==> src/rtl/redmule_tile_sequencer.sv <==
// redmule_tile_sequencer
//   Walks the (m, k, n) tile space of one RedMulE job and issues one tile
//   descriptor per step over a valid/ready handshake. Loop order is n
//   innermost, then k, then m. Every descriptor field is a flop, so
//   tile_ready_i reaches the outputs only through registers.
//
// Optional feature: define REDMULE_TILE_SEQ_CNT_EN to enable the 32-bit
//   issued-tile counter on tile_cnt_o. Without the macro the port is tied to 0.
//
// Ports
//   clk_i, rst_ni            clock, async active-low reset
//   clear_i                  sync clear back to IDLE (highest priority)
//   start_i                  tiler config valid (sampled only in IDLE)
//   x_rows/w_cols/x_cols_iter_i    M/K/N tile counts
//   x_rows/w_cols/x_cols_lftovr_i  M/K/N leftovers (0 = none)
//   tile_valid_o/tile_ready_i      descriptor handshake
//   m/k/n_idx_o, m/k/n_last_o, m/k/n_size_o   descriptor fields
//   busy_o, done_o, tile_cnt_o     status
module redmule_tile_sequencer #(
   parameter int unsigned ARRAY_WIDTH = 12,
   parameter int unsigned N_TILE      = 16,
   parameter int unsigned K_TILE      = 16
) (
   input  logic        clk_i,
   input  logic        rst_ni,
   input  logic        clear_i,
   input  logic        start_i,
   input  logic [15:0] x_rows_iter_i,
   input  logic [15:0] w_cols_iter_i,
   input  logic [15:0] x_cols_iter_i,
   input  logic [7:0]  x_rows_lftovr_i,
   input  logic [7:0]  w_cols_lftovr_i,
   input  logic [7:0]  x_cols_lftovr_i,
   output logic        tile_valid_o,
   input  logic        tile_ready_i,
   output logic [15:0] m_idx_o,
   output logic [15:0] k_idx_o,
   output logic [15:0] n_idx_o,
   output logic        m_last_o,
   output logic        k_last_o,
   output logic        n_last_o,
   output logic [7:0]  m_size_o,
   output logic [7:0]  k_size_o,
   output logic [7:0]  n_size_o,
   output logic        busy_o,
   output logic        done_o,
   output logic [31:0] tile_cnt_o
);

   localparam logic [1:0] S_IDLE  = 2'd0;
   localparam logic [1:0] S_RUN   = 2'd1;
   localparam logic [1:0] S_EMPTY = 2'd2;
   localparam logic [1:0] S_DONE  = 2'd3;

   localparam logic [7:0] M_FULL = 8'(ARRAY_WIDTH);
   localparam logic [7:0] K_FULL = 8'(K_TILE);
   localparam logic [7:0] N_FULL = 8'(N_TILE);

   logic [1:0]  r_state;
   logic [15:0] r_m_max, r_k_max, r_n_max;   // count-1, latched at start
   logic [7:0]  r_m_lft, r_k_lft, r_n_lft;
   logic [15:0] r_m, r_k, r_n;
   logic        r_m_last, r_k_last, r_n_last;
   logic [7:0]  r_m_size, r_k_size, r_n_size;

   logic        w_start, w_zero, w_hs, w_final;
   logic [15:0] w_m_nxt, w_k_nxt, w_n_nxt;
   logic        w_m_last_nxt, w_k_last_nxt, w_n_last_nxt;

   function automatic logic [7:0] f_size(input logic last, input logic [7:0] lft,
                                         input logic [7:0] full);
      return (last && lft != 8'd0) ? lft : full;
   endfunction

   assign w_start = (r_state == S_IDLE) && start_i;
   assign w_zero  = (x_rows_iter_i == 16'd0) || (w_cols_iter_i == 16'd0) ||
                    (x_cols_iter_i == 16'd0);
   assign w_hs    = (r_state == S_RUN) && tile_ready_i;
   assign w_final = w_hs && r_m_last && r_k_last && r_n_last;

   // Odometer step: n wraps into k, k wraps into m.
   assign w_n_nxt = r_n_last ? 16'd0 : r_n + 16'd1;
   assign w_k_nxt = r_n_last ? (r_k_last ? 16'd0 : r_k + 16'd1) : r_k;
   assign w_m_nxt = (r_n_last && r_k_last) ? r_m + 16'd1 : r_m;
   assign w_n_last_nxt = (w_n_nxt == r_n_max);
   assign w_k_last_nxt = (w_k_nxt == r_k_max);
   assign w_m_last_nxt = (w_m_nxt == r_m_max);

   always_ff @(posedge clk_i or negedge rst_ni) begin
      if (!rst_ni) begin
         r_state  <= S_IDLE;
         r_m_max  <= '0; r_k_max  <= '0; r_n_max  <= '0;
         r_m_lft  <= '0; r_k_lft  <= '0; r_n_lft  <= '0;
         r_m      <= '0; r_k      <= '0; r_n      <= '0;
         r_m_last <= 1'b0; r_k_last <= 1'b0; r_n_last <= 1'b0;
         r_m_size <= '0; r_k_size <= '0; r_n_size <= '0;
      end else if (clear_i) begin
         r_state  <= S_IDLE;
         r_m_max  <= '0; r_k_max  <= '0; r_n_max  <= '0;
         r_m_lft  <= '0; r_k_lft  <= '0; r_n_lft  <= '0;
         r_m      <= '0; r_k      <= '0; r_n      <= '0;
         r_m_last <= 1'b0; r_k_last <= 1'b0; r_n_last <= 1'b0;
         r_m_size <= '0; r_k_size <= '0; r_n_size <= '0;
      end else begin
         case (r_state)
            S_IDLE: if (start_i) begin
               if (w_zero) begin
                  r_state <= S_EMPTY;
               end else begin
                  r_state  <= S_RUN;
                  r_m_max  <= x_rows_iter_i - 16'd1;
                  r_k_max  <= w_cols_iter_i - 16'd1;
                  r_n_max  <= x_cols_iter_i - 16'd1;
                  r_m_lft  <= x_rows_lftovr_i;
                  r_k_lft  <= w_cols_lftovr_i;
                  r_n_lft  <= x_cols_lftovr_i;
                  r_m      <= '0; r_k <= '0; r_n <= '0;
                  r_m_last <= (x_rows_iter_i == 16'd1);
                  r_k_last <= (w_cols_iter_i == 16'd1);
                  r_n_last <= (x_cols_iter_i == 16'd1);
                  r_m_size <= f_size(x_rows_iter_i == 16'd1, x_rows_lftovr_i, M_FULL);
                  r_k_size <= f_size(w_cols_iter_i == 16'd1, w_cols_lftovr_i, K_FULL);
                  r_n_size <= f_size(x_cols_iter_i == 16'd1, x_cols_lftovr_i, N_FULL);
               end
            end
            S_RUN: if (w_final) begin
               r_state <= S_DONE;   // descriptor holds its final values
            end else if (w_hs) begin
               r_m      <= w_m_nxt;
               r_k      <= w_k_nxt;
               r_n      <= w_n_nxt;
               r_m_last <= w_m_last_nxt;
               r_k_last <= w_k_last_nxt;
               r_n_last <= w_n_last_nxt;
               r_m_size <= f_size(w_m_last_nxt, r_m_lft, M_FULL);
               r_k_size <= f_size(w_k_last_nxt, r_k_lft, K_FULL);
               r_n_size <= f_size(w_n_last_nxt, r_n_lft, N_FULL);
            end
            default: r_state <= S_IDLE;   // EMPTY / DONE last one cycle
         endcase
      end
   end

`ifdef REDMULE_TILE_SEQ_CNT_EN
   logic [31:0] r_cnt;
   always_ff @(posedge clk_i or negedge rst_ni) begin
      if (!rst_ni)                 r_cnt <= '0;
      else if (clear_i || w_start) r_cnt <= '0;
      else if (w_hs)               r_cnt <= r_cnt + 32'd1;   // wraps mod 2^32
   end
   assign tile_cnt_o = r_cnt;
`else
   assign tile_cnt_o = 32'd0;
`endif

   // Status decodes come straight from the state flops.
   assign tile_valid_o = (r_state == S_RUN);
   assign busy_o       = (r_state != S_IDLE);
   assign done_o       = (r_state == S_EMPTY) || (r_state == S_DONE);
   assign m_idx_o      = r_m;
   assign k_idx_o      = r_k;
   assign n_idx_o      = r_n;
   assign m_last_o     = r_m_last;
   assign k_last_o     = r_k_last;
   assign n_last_o     = r_n_last;
   assign m_size_o     = r_m_size;
   assign k_size_o     = r_k_size;
   assign n_size_o     = r_n_size;

endmodule

==> config.mk <==
export PLATFORM = ihp-sg13g2
export DESIGN_NAME = redmule_tile_sequencer
export DESIGN_NICKNAME = d
export VERILOG_FILES = /design/src/rtl/redmule_tile_sequencer.sv
export SDC_FILE = /design/constraint.sdc
export NUM_CORES = 1
export LEC_CHECK = 0
export ABC_AREA = 1
export ABC_CLOCK_PERIOD_IN_PS = 2680
export BUFFER_PORTS_ARGS = -buffer_cell sg13g2_buf_2
export CORE_MARGIN = 22
export CORE_UTILIZATION = 47
export CTS_CLUSTER_DIAMETER = 50
export DETAILED_ROUTE_END_ITERATION = 7
export HOLD_SLACK_MARGIN = 0.03
export PLACE_DENSITY_LB_ADDON = 0.05
export SETUP_SLACK_MARGIN = 0.05
export SLEW_MARGIN = 20
export SYNTH_ARGS = -nofsm -noshare
export SYNTH_HDL_FRONTEND = slang
export SYNTH_SLANG_ARGS = --single-unit
==> constraint.sdc <==
create_clock -name clk_i -period 2.68 [get_ports clk_i]
set_input_delay 0.268 -clock clk_i [delete_from_list [all_inputs] [get_ports clk_i]]
set_output_delay 0.268 -clock clk_i [all_outputs]
set_load 0.03 [all_outputs]
Word level (Yosys, flattened, before mapping) --
Cells that the tools add are included.
Storage, ports and cells: output and inout port bits 110, word-level logic and storage cells 157, input bits 77, register bits 149
Cells by class: multiplexer cells 89, $add $sub $neg 6, reduce and logical (&&, ||, !) cells 31, eq/ne operators 15
Operators by type and width (count):
- $mux W16 | 27
- $mux W8 | 33
- $pmux W16 S2 | 3
- $add A16 B1 Y16 const B | 3
- $eq A16 B1 Y1 const B | 3
- $eq A16 B16 Y1 | 3
- $logic_not A16 Y1 | 3
- $pmux W8 S2 | 3
- $reduce_bool A8 Y1 | 6
- $sub A16 B1 Y16 const B | 3
- $mux W1 | 15
- $logic_and A1 B1 Y1 | 11
- $ne A3 B3 Y1 const B | 3
- $mux W2 | 4
- $ne A3 B2 Y1 const B | 2
- $pmux W1 S2 | 3
- $reduce_bool A2 Y1 | 3
- $reduce_and A5 Y1 | 1
- $eq A2 B2 Y1 const B | 2
- $pmux W2 S2 | 1
- $logic_or A1 B1 Y1 | 3
- $reduce_and A3 Y1 | 1
- $reduce_bool A3 Y1 | 1
- $eq A2 B1 Y1 const B | 1
- 3 further kinds | 3

Depth between registers and ports, before layout --
Gate-level depths: netlist (run 1).
depth in word-level cells 10, mapped depth 25, gate-level depth less buffers 25

Worst setup path after synthesis (run 1) --
OpenSTA, ideal clock, no wires.
path kind register to register, start reg r_n_last (netlist: n_last_o), end reg r_k_size[4] (netlist: k_size_o[4]), required time 2.559 ns, stages on the path, launching flop included 17, data arrival time 2.045 ns, setup time 0.121 ns, clock period less this slack 2.166 ns, path slack 0.514 ns, cell sequence dfrbpq_1 -> buf_8 -> nand2_2 -> nor2_2 -> nand4_1 -> nor2_2 -> nand3_1 -> nor2_2 -> nand3_1 -> nor2_2 -> nand4_1 -> xnor2_1 -> nand2_1 -> xnor2_1 -> nor3_2 -> a21oi_1 -> nand2b_1
Between the ends: longest elaborated chain between the ends 8, elaborated cells between the ends (all ways) 11, classes of those cells eq/ne (2); mux (6); reduce/logical (3)
RTL lines:
- start, declared | RTL line 63 | logic r_m_last, r_k_last, r_n_last;
- start signal, assigned | RTL line 120 | r_n_last <= (x_cols_iter_i == 16'd1);
- start signal, assigned | RTL line 134 | r_n_last <= w_n_last_nxt;
- $mux W16 | RTL line 83 | assign w_k_nxt = r_n_last ? (r_k_last ? 16'd0 : r_k + 16'd1) : r_k;
- $eq A16 B16 Y1 | RTL line 86 | assign w_k_last_nxt = (w_k_nxt == r_k_max);
- $logic_and A1 B1 Y1 | RTL line 72 | return (last && lft != 8'd0) ? lft : full;
- $mux W8 | RTL line 72
- $mux W8 | RTL line 128 | end else if (w_hs) begin
- $mux W8 | RTL line 126 | S_RUN: if (w_final) begin
- $pmux W8 S2 | RTL line 105 | case (r_state)
- $mux W8 | RTL line 97 | end else if (clear_i) begin
- end signal, assigned | RTL line 122 | r_k_size <= f_size(w_cols_iter_i == 16'd1, w_cols_lftovr_i, K_FULL);
- end signal, assigned | RTL line 136 | r_k_size <= f_size(w_k_last_nxt, r_k_lft, K_FULL);
- end, declared | RTL line 64 | logic [7:0] r_m_size, r_k_size, r_n_size;
Several ways; a longest one is shown, not always the timed one. The select of a mux whose other input is x is not followed. A chain may end at the register's enable or synchronous reset.

Worst setup path in the final report (run 1) --
start reg r_m[0] (netlist: m_idx_o[0]), end reg r_m_size[0] (netlist: m_size_o[0])
Between the ends: longest elaborated chain between the ends 9
RTL lines:
- start, declared | RTL line 62 | logic [15:0] r_m, r_k, r_n;
- start signal, assigned | RTL line 129 | r_m <= w_m_nxt;
- $add A16 B1 Y16 | RTL line 84 | assign w_m_nxt = (r_n_last && r_k_last) ? r_m + 16'd1 : r_m;
- $mux W16 (*) | RTL line 84
- $eq A16 B16 Y1 (*) | RTL line 87 | assign w_m_last_nxt = (w_m_nxt == r_m_max);
- $logic_and A1 B1 Y1 (*) | RTL line 72
- $mux W8 (*) | RTL line 72
- $mux W8 (*) | RTL line 128
- $mux W8 (*) | RTL line 126
- $pmux W8 S2 (*) | RTL line 105
- $mux W8 (*) | RTL line 97
- end signal, assigned | RTL line 121 | r_m_size <= f_size(x_rows_iter_i == 16'd1, x_rows_lftovr_i, M_FULL);
- end signal, assigned | RTL line 135 | r_m_size <= f_size(w_m_last_nxt, r_m_lft, M_FULL);
- end, declared | RTL line 64
Mark *: on every way between the ends. The rest lies on a longest branch, timed or not. The select of a mux whose other input is x is not followed.

==> results.yml, run 1 <==
floorplanning:
  tapCellCount: 0
  num_rows: 47
  start_util_pct: 48.0
  core_sq_um: 32200
  die_w_um: 226
  io_pins: 187
  dieArea_sq_um: 50900
  die_y_um: 226
setup_path:
  crit_type: "flop to flop"
  cp_max_fo: 7
  crit_path_end: "m_size_o[0]"
  reg2reg_to: "m_size_o[0]"
  startpoint: "m_idx_o[0]"
  crit_cells: 15
  critPathMaxStageDelay_ns: 0.23
  startpoint_type: "flop"
  worstRegToRegCells: 15
  path_delay_family: "simple AND/OR/NAND/NOR gates"
  path_cells: "inv_1, nor3_2, nand4_1, nor3_2, buf_8, nand4_1, nor3_2, nand4_1, buf_1, xor2_1, xnor2_1, nand2_2, nor2_2, nand2_1, a22oi_1"
  end_kind: "flop"
  path_buf_inv: 3
  r2r_slack_ns: 0.30
  regToRegStartpoint: "m_idx_o[0]"
  slowest_stage: "dfrbpq_1"
  required_ns: 2.92
  arrival_ns: 2.62
synthesis:
  synth_top_cell_by_area: "dfrbpq_1"
  synth_seq_cells: 149
  avgSynthCellArea_sq_um: 14.0
  ys_warn_count: 1
  synth_area_sq_um: 15500
  ys_top_cells_by_area: "dfrbpq_1 47%, o21ai_1 8.4%, nand2_1 8.0%"
  synth_top_area_share_pct: 47.1
  ys_seq_area_share_pct: 47.1
  yosysUniqueCellTypes: 31
  postSynthCellCount: 1105
timing:
  worst_slew_pin_slew_ns: 0.643
  slew_headroom_pct: 74.3
  holdWs_ns: 0.0788
  finClkSkew_ns: 0.0150
  drv_fanout: 1
  rsz0062_at_grt: "no"
  period_share_pct: 88.9
  finalSetupTns_ns: 0
  finalSetupViolCount: 0
  finalCriticalPeriod_ns: 2.38
  finalHoldViolCount: 0
  drv_slew: 0
  fmax_ghz: 0.420
route:
  dr_total_vias: 7912
  first_pass_iters: 5
  metal2_length_um: 19400
  drc: 0
  viasPerCell: 5.66
  wl_metal4_um: 405
  final_antenna_net_count: 0
  highest_layer: "Metal5"
  wl_per_cell_um: 26.8
  wl_metal3_um: 17700
  wl_um: 37500
  drtIter0Drc: 300
power_and_ir_drop:
  leakagePower_nw: 935
  power.density_nw_per_um2: 381
  vdd_drop_max_uv: 5450
global_routing:
  grt_pass1_vias: 8274
  antenna_found_initial: 0
  grt_usage_pct: 9.75
  grt_max_degree: 17
  globalRoute.totalOverflow: 0
  grt_pass1_wl_um: 57100
run_status:
  violations: "max-fanout violations"
  status: "finished, violations left"
cells_and_area:
  num-nets-final: 1465
  area_growth_pct: 23.3
  final_common_cell: "nand2_1"
  antenna_cells: 0
  drive_above_1_share_pct: 18.1
  final_cell_mix: "170 x nand2_1, 163 x buf_2, 151 x inv_1, 148 x dfrbpq_1, 143 x o21ai_1"
clocking:
  cts_buffers: 49
  clk_latency_ns: 0.37
  h-tree-depth: 5
  cts_sinks: 149
  root_buffer: "buf_8"
  cts_tree: "done"
  clk_path_buf_depth: 3
  clkSlewWorstSetupHoldPaths_ns: 0.03
place:
  dp_hpwl_um: 30500
  io_buffers: 154
  finalWeightedCongestion: 0.536
run:
  drv_cap: 0
min_path:
  min_path_type: "input port to flop"
worst min path at each step:
stage | cells after the start | end | slack, ns | start
after floorplan | 2 | r_n_lft[4] | 0.27 | r_n_lft[4]
after global placement | 2 | r_n_lft[4] | 0.28 | r_n_lft[4]
after detailed placement | 2 | r_n_lft[4] | 0.28 | r_n_lft[4]
after CTS | 2 | r_k_max[0] | 0.05 | w_cols_iter_i[0]
after global routing | 3 | r_k_lft[0] | 0.03 | w_cols_lftovr_i[0]
final | 3 | r_k_lft[0] | 0.08 | w_cols_lftovr_i[0]
timing repair:
item | CTS | global route
endpoints found under the setup margin | 0 | 23
resized for setup | 0 | 7
hold endpoints to repair | 0 | 7
setup buffers | 0 | 9
hold buffers | 0 | 7
per-stage QoR:
stage	instance area (sq um)	utilization (%)	instances	total power [mW]	setup WS, ns
3_3_place_gp	17300	53.7	1321	4.69	0.128
5_1_grt	19100	59.2	1397	7.54	0.0132
4_1_cts	18900	58.6	1381	7.28	0.170
2_1_floorplan	15700	-	1136	4.23	0.514
6_report	19100	59.2	1397	7.26	0.298
3_5_place_dp	17300	53.7	1321	4.70	0.0567
flip-flops by register name, summed over array words and instances (netlist names):
register  flops
n_last_o      1
m_idx_o      16
r_k_lft       8
m_last_o      1
n_size_o      8
n_idx_o      16
k_idx_o      16
r_m_lft       8
k_last_o      1
r_k_max      16
k_size_o      8
r_n_lft       8
m_size_o      8
r_n_max      16
r_state       2
r_m_max      16
Yosys cell counts:
master,count
a22oi_1,9
dfrbpq_1,149
xnor2_1,52
and2_1,5
buf_1,44
inv_4,2
inv_1,141
nor2_2,15
inv_2,1
nor2b_1,19
tielo,1
nor3_2,6
buf_4,4
buf_2,18
buf_8,1
nand2_1,170
nor3_1,15
nor2b_2,2
a21o_1,11
a21oi_1,69
nand3b_1,2
nand2b_2,3
xor2_1,4
nor4_1,13
nand2b_1,31
nand3_1,68
a221oi_1,1
nand4_1,19
o21ai_1,143
nor2_1,84
nand2_2,3
worst reg2reg max path, stage by stage, from the launching register on:
cell	delay (ns)
dfrbpq_1	0.23
inv_1	0.09
nor3_2	0.13
nand4_1	0.20
nor3_2	0.15
buf_8	0.11
nand4_1	0.13
nor3_2	0.17
nand4_1	0.17
buf_1	0.15
xor2_1	0.14
xnor2_1	0.20
nand2_2	0.09
nor2_2	0.15
nand2_1	0.08
a22oi_1	0.08
routing by layer:
metal,global-route usage (%),vias to the layer above
Metal5,0,-
Metal2,23.0,3600
Metal4,0.00865,2
Metal3,16.6,83
Metal1,-,4227
final cells by class:
class	instances	area [sq um]
Clock buffer	49	1500
Clock inverter	11	59.9
Fill cell	1763	13100
Inverter	144	798
Multi-Input combinational cell	744	6830
Sequential cell	149	7300
Tie cell	32	232
Timing Repair Buffer	268	2370
where the power goes:
part	total [mW]	internal, mW	switching [mW]
Clock	2.58	1.78	0.797
Combinational	1.19	0.397	0.788
Sequential	3.50	3.39	0.110
Total	7.26	5.57	1.69
cells by family after synthesis:
kind of cell | count (synthesis) | synth area share, %
AOI/OAI and AO/OA | 233 | 14.0
and+or+nand+nor | 455 | 24.7
DFF | 149 | 47.1
other | 1 | 0.0469
xor gates and xnor gates | 56 | 5.25
buffers and inverters | 211 | 8.79
(Power assumes the default switching activity.)
==> run 2, diff against run 1 <==
==> constraint.sdc (replaced) <==
create_clock -name clk_i -period 2.68 [get_ports clk_i]
set_input_delay 0.134 -clock clk_i [delete_from_list [all_inputs] [get_ports clk_i]]
set_output_delay 0.134 -clock clk_i [all_outputs]
set_load 0.03 [all_outputs]
==> run 2 against run 1 <==
- the run still ends with max-fanout violations unresolved
- fmax fell by 1.5%
- register-to-register slack barely moved
- sequential share of layout area fell by 1.1 points
- setup slack got worse by 0.036 ns
- worst hold slack got worse by 0.022 ns
- core utilization rose by 1.8 points
- wire length rose by 2.7%
- largest power group unchanged
- final area rose by 3.0%
- via count rose by 3.6%
- global-route usage rose by 0.28 points
- count of clock-buffer cells in the layout did not move
==> results.yml, run 2 (synthesis gave the netlist of run 1 again) <==
setup_path:
  reg2reg_to: "k_size_o[1]"
  r2r_slack_ns: 0.30
  worstRegToRegCells: 16
  regToRegStartpoint: "k_idx_o[1]"
  crit_type: "input port to flop"
  arrival_ns: 2.65
  required_ns: 2.91
  end_kind: "flop"
  cp_max_fo: 7
  startpoint_type: "input port"
power_and_ir_drop:
  leakagePower_nw: 908
  vdd_drop_max_uv: 3710
  totalPowerFinal_mw: 7.30
  power.density_nw_per_um2: 371
cells_and_area:
  stdcell_area_sq_um: 19700
  antenna_cells: 0
  final_cell_mix: "172 x buf_2, 170 x nand2_1, 152 x inv_1, 148 x dfrbpq_1, 143 x o21ai_1"
  area_growth_pct: 27.0
  drive_above_1_share_pct: 18.3
  fin_util_pct: 61.0
  num-fill-cells: 1746
  final_common_cell: "buf_2"
  num-nets-final: 1496
timing:
  finalHoldViolCount: 0
  period_share_pct: 90.2
  slew_headroom_pct: 75.3
  drv_slew: 0
  finalSetupViolCount: 0
  rsz0062_at_grt: "yes"
  worst_slew_pin_slew_ns: 0.618
  fmax_ghz: 0.414
  drv_fanout: 1
  finalCriticalPeriod_ns: 2.42
  finClkSkew_ns: 0.00655
floorplanning:
  core_sq_um: 32200
  io_pins: 187
  num_rows: 47
  dieArea_sq_um: 50900
  die_y_um: 226
  tapCellCount: 0
  start_util_pct: 48.0
  die_w_um: 226
route:
  viasPerCell: 5.74
  drc: 0
  dr_total_vias: 8200
  final_antenna_net_count: 0
  wl_per_cell_um: 27.0
  drtIter0Drc: 369
  wl_um: 38500
  first_pass_iters: 5
global_routing:
  grt_usage_pct: 10.0
  grt_pass1_vias: 8572
  antenna_found_initial: 0
  globalRoute.totalOverflow: 0
  grt_pass1_wl_um: 58800
  grt_max_degree: 17
place:
  dp_hpwl_um: 30800
  io_buffers: 154
  placed_area_sq_um: 17200
  finalWeightedCongestion: 0.539
clocking:
  root_buffer: "buf_8"
  clk_path_buf_depth: 3
  clk_latency_ns: 0.37
  cts_tree: "done"
  cts_buffers: 49
  h-tree-depth: 5
  cts_sinks: 149
  clkSlewWorstSetupHoldPaths_ns: 0.02
min_path:
  hold_path_depth: 4
  min_path_type: "input port to flop"
  hold_start: "x_rows_iter_i[10]"
  min_to: "r_m_max[10]"
run_status:
  status: "finished, violations left"
  violations: "max-fanout violations"
run:
  drv_cap: 0
-- run 2: cell types whose count changed in the layout (fill, tap and decap cells not counted), sizes merged --
cell	previous run	this run
buf	310	304
dlygate4sd3	7	44
-- run 2: through the flow --
stage	cells	worst slack, ns	setup TNS [ns]	hold WS [ns]
6_report	1428	0.262	0	0.0563
3_5_place_dp	1310	-0.00419	-0.00419	0.285
2_1_floorplan	1136	0.514	0	0.215
4_1_cts	1413	0.0711	0	0.0325
3_3_place_gp	1309	0.0278	0	0.282
5_1_grt	1428	0.0129	0	0.0324
-- run 2: what timing repair did --
item,CTS,global route
setup buffers,0,14
hold buffers,43,1
hold endpoints to repair,62,1
gates resized for setup,0,22
setup endpoints to repair,0,88
-- run 2: how the worst max path moves through the flow --
stage / slack, ns / cells past startpoint / start / to
after floorplan: 0.51 / 16 / n_last_o / k_size_o[4]
after global placement: 0.03 / 20 / x_cols_iter_i[0] / r_m_max[14]
after detailed placement: -0.004 / 22 / x_rows_iter_i[1] / r_m_max[12]
after CTS: 0.07 / 25 / w_cols_iter_i[1] / r_m_max[14]
after global routing: 0.01 / 16 / k_idx_o[1] / k_size_o[1]
final: 0.26 / 27 / w_cols_iter_i[1] / m_idx_o[9]
-- run 2: worst max-delay path, cell delays in order --
cell,delay (ns)
dlygate4sd3_1,0.36
buf_2,0.09
nor2_1,0.07
nand2b_2,0.08
nor2_2,0.08
inv_1,0.09
nor2_2,0.08
nand2b_2,0.08
nor2_2,0.08
nand2b_2,0.07
nor2_1,0.09
inv_1,0.05
nor2_2,0.08
inv_1,0.06
nor2_1,0.08
inv_1,0.07
nor2b_1,0.08
nand2_1,0.09
o21ai_1,0.07
nor2_1,0.09
nor2_2,0.08
nor2_2,0.08
inv_4,0.06
buf_2,0.13
buf_1,0.20
nand2_1,0.08
o21ai_1,0.05
-- run 2: power by group --
group          switching (mW)  internal (mW)  total, mW
Sequential              0.107           3.39       3.50
Clock                   0.798           1.78       2.58
Combinational           0.796          0.431       1.23
-- run 2: per-layer routing --
metal / up-vias / GRT usage [%] / wire length (um)
Metal1: 4290 / - / -
Metal2: 3766 / 24.1 / 19600
Metal3: 144 / 16.8 / 18000
Metal4: 0 / 0 / 870
Metal5: - / 0 / 0
-- run 2: cell type report --
| cell class | instances | area (sq um) | area share, % |
|---|---|---|---|
| Sequential cell | 149 | 7300 | 37.1 |
| Inverter | 144 | 797 | 4.05 |
| Multi-Input combinational cell | 744 | 6830 | 34.7 |
| Clock buffer | 49 | 1500 | 7.65 |
| Timing Repair Buffer | 299 | 2940 | 15.0 |
| Clock inverter | 11 | 59.9 | 0.305 |
| Tie cell | 32 | 232 | 1.18 |
==> run 3, diff against run 2 <==
- ABC_AREA: 1 -> not set
- GPL_TIMING_DRIVEN: not set -> 0
==> run 3 against run 2 <==
- the run still ends with max-fanout violations unresolved
- final area grew 16%
- sequential power shrank 8.9%
- critical path depth shrank 16
- wire length grew 39%
- die area grew 15%
- critical path type is now flop to flop
- largest cell class is now multi-input combinational cells
- highest routed layer unchanged
==> results.yml, run 3 <==
run_status:
  status: "finished, violations left"
  violations: "max-fanout violations"
floorplanning:
  start_util_pct: 47.4
  core_sq_um: 38800
  tapCellCount: 0
  die_y_um: 242
  die_w_um: 242
  num_rows: 52
  dieArea_sq_um: 58400
  io_pins: 187
clocking:
  clk_path_buf_depth: 3
  h-tree-depth: 5
  cts_sinks: 149
  root_buffer: "buf_8"
  clk_latency_ns: 0.38
  clkSlewWorstSetupHoldPaths_ns: 0.03
  cts_tree: "done"
  cts_buffers: 49
synthesis:
  ys_warn_count: 1
  synth_seq_cells: 149
  avgSynthCellArea_sq_um: 13.7
  synth_compound_area_share_pct: 16.3
  synth_common_cells: "149 x dfrbpq_1, 141 x a21oi_1, 132 x nor2_1"
  synth_top_cell_by_area: "dfrbpq_1"
  yosysUniqueCellTypes: 33
  ys_seq_area_share_pct: 39.7
  synth_comb_area_leader: "simple AND/OR/NAND/NOR gates"
  synthMuxAreaShare_pct: 1.58
  synth_most_common_cell: "dfrbpq_1"
  ys_top_cells_by_area: "dfrbpq_1 40%, a21oi_1 7.0%, o21ai_1 6.0%"
  synth_flop_cell: "dfrbpq_1"
  synth_xor_area_share_pct: 4.90
  synth_top_area_share_pct: 39.7
  postSynthCellCount: 1338
  synth_area_sq_um: 18400
  synth_simple_gate_area_share_pct: 29.1
timing:
  finalHoldViolCount: 0
  holdWs_ns: 0.0590
  finClkSkew_ns: 0.0226
  finalSetupTns_ns: 0
  drv_fanout: 1
  finalSetupViolCount: 0
  worst_slew_pin_slew_ns: 0.562
  period_share_pct: 91.1
  finalCriticalPeriod_ns: 2.44
  fmax_ghz: 0.409
  final.setup.worst_slack_ns: 0.237
  rsz0062_at_grt: "no"
  slew_headroom_pct: 77.6
  drv_slew: 0
route:
  viasPerCell: 6.32
  wl_per_cell_um: 31.3
  wl_metal4_um: 2260
  wl_metal3_um: 24500
  final_antenna_net_count: 0
  dr_total_vias: 10800
  drc: 0
  wl_um: 53400
  first_pass_iters: 4
  drtIter0Drc: 748
  metal2_length_um: 26700
setup_path:
  r2r_slack_ns: 0.24
  path_cells: "buf_2, buf_1, nand2_1, buf_1, buf_1, nor4_1, o21ai_1, a221oi_1, nand4_1, nor2_2, a21o_1"
  critPathMostFrequentCell: "buf_1"
  cp_max_fo: 8
  crit_type: "flop to flop"
  required_ns: 2.94
  critPathMaxStageDelay_ns: 0.32
  arrival_ns: 2.70
  end_kind: "flop"
  startpoint_type: "flop"
  slowest_stage: "nand4_1"
power_and_ir_drop:
  totalPowerFinal_mw: 6.50
  leakagePower_nw: 1120
  vdd_drop_max_uv: 9370
  power.density_nw_per_um2: 284
min_path:
  min_path_type: "input port to flop"
place:
  post-place-cells: 1603
  pre_cts_ws_ns: -0.135
  placed_area_sq_um: 20600
  finalWeightedCongestion: 0.551
  io_buffers: 149
  dp_hpwl_um: 42400
cells_and_area:
  area_growth_pct: 24.4
  instances_no_fill: 1705
  num-nets-final: 1773
  area.sequential_sq_um: 7300
  num-fill-cells: 2179
  multiInputGateArea_sq_um: 9540
  final_common_cell: "buf_1"
  drive_above_1_share_pct: 14.7
  final_cell_mix: "200 x buf_1, 175 x buf_2, 149 x dfrbpq_1, 141 x a21oi_1, 132 x nor2_1"
  antenna_cells: 0
  fin_util_pct: 59.0
  stdcell_area_sq_um: 22900
global_routing:
  antenna_found_initial: 0
  grt_max_degree: 17
  globalRoute.totalOverflow: 0
  grt_usage_pct: 11.9
  grt_pass1_wl_um: 78400
  grt_pass1_vias: 10600
run:
  drv_cap: 0
==> run 3: cell count changes in the layout (fill, tap and decap cells not counted), moves of 24 or more <==
cell and delta:
a21oi_1 +73, buf_1 +123, inv_1 -84, nand2_1 -52, nand3_1 -24, nor2_1 +48
nor2b_1 +24, nor3_1 +62
==> run 3: cell type report <==
cell class	count	area share [%]
plain buffers	150	5.36
clock buffers	49	6.58
clock inverters	11	0.262
inverters	57	1.36
multi-input cells	981	41.7
flip-flops and latches	149	31.9
tie cells	32	1.02
repair buffers	276	11.8
==> run 3: cells by family after synthesis <==
group / after synthesis
AO/OA/AOI/OAI: 310
XOR/XNOR: 62
buffers and inverters: 207
flip-flops: 149
multiplexers: 16
other: 1
AND/OR/NAND/NOR: 593
==> run 3: routing by layer <==
metal   global-route usage (%)  share of wire (%)
Metal2                    28.5                 50
Metal3                    19.5                 46
Metal4                   0.525                4.2
Metal5                       0                  0
==> run 3: path summary, 6_finish.rpt <==
check	end	start	depth (start not counted)
worst max-delay path	m_size_o[7]	n_last_o	11
worst min-delay path	r_n_max[10]	x_cols_iter_i[10]	3
worst max register to register	m_size_o[7]	n_last_o	11
worst min register to register	r_n_lft[4]	r_n_lft[4]	2
max in group asynchronous	n_last_o	rst_ni	4
min in group asynchronous	r_k_max[6]	rst_ni	2
==> run 3: critical path: cells and delay by family, from the launching register on <==
kind | cells | cell delay, ns
AOI/OAI and AO/OA | 3 | 0.43
DFF | 1 | 0.29
buffers and inverters | 4 | 0.65
and+or+nand+nor | 4 | 0.97
==> run 3: report_power, final <==
part / total (mW) / internal, mW / switching (mW)
registers: 3.19 / 3.13 / 0.0526
logic: 0.698 / 0.261 / 0.436
clock network: 2.62 / 1.78 / 0.836
==> run 3: timing repair <==
action,CTS,global route
resized for setup,3,8
cloned,0,0
setup buffers,1,2
hold buffers,34,5
pin swaps,1,2
endpoints found under the hold margin,47,5
setup endpoints to repair,23,59
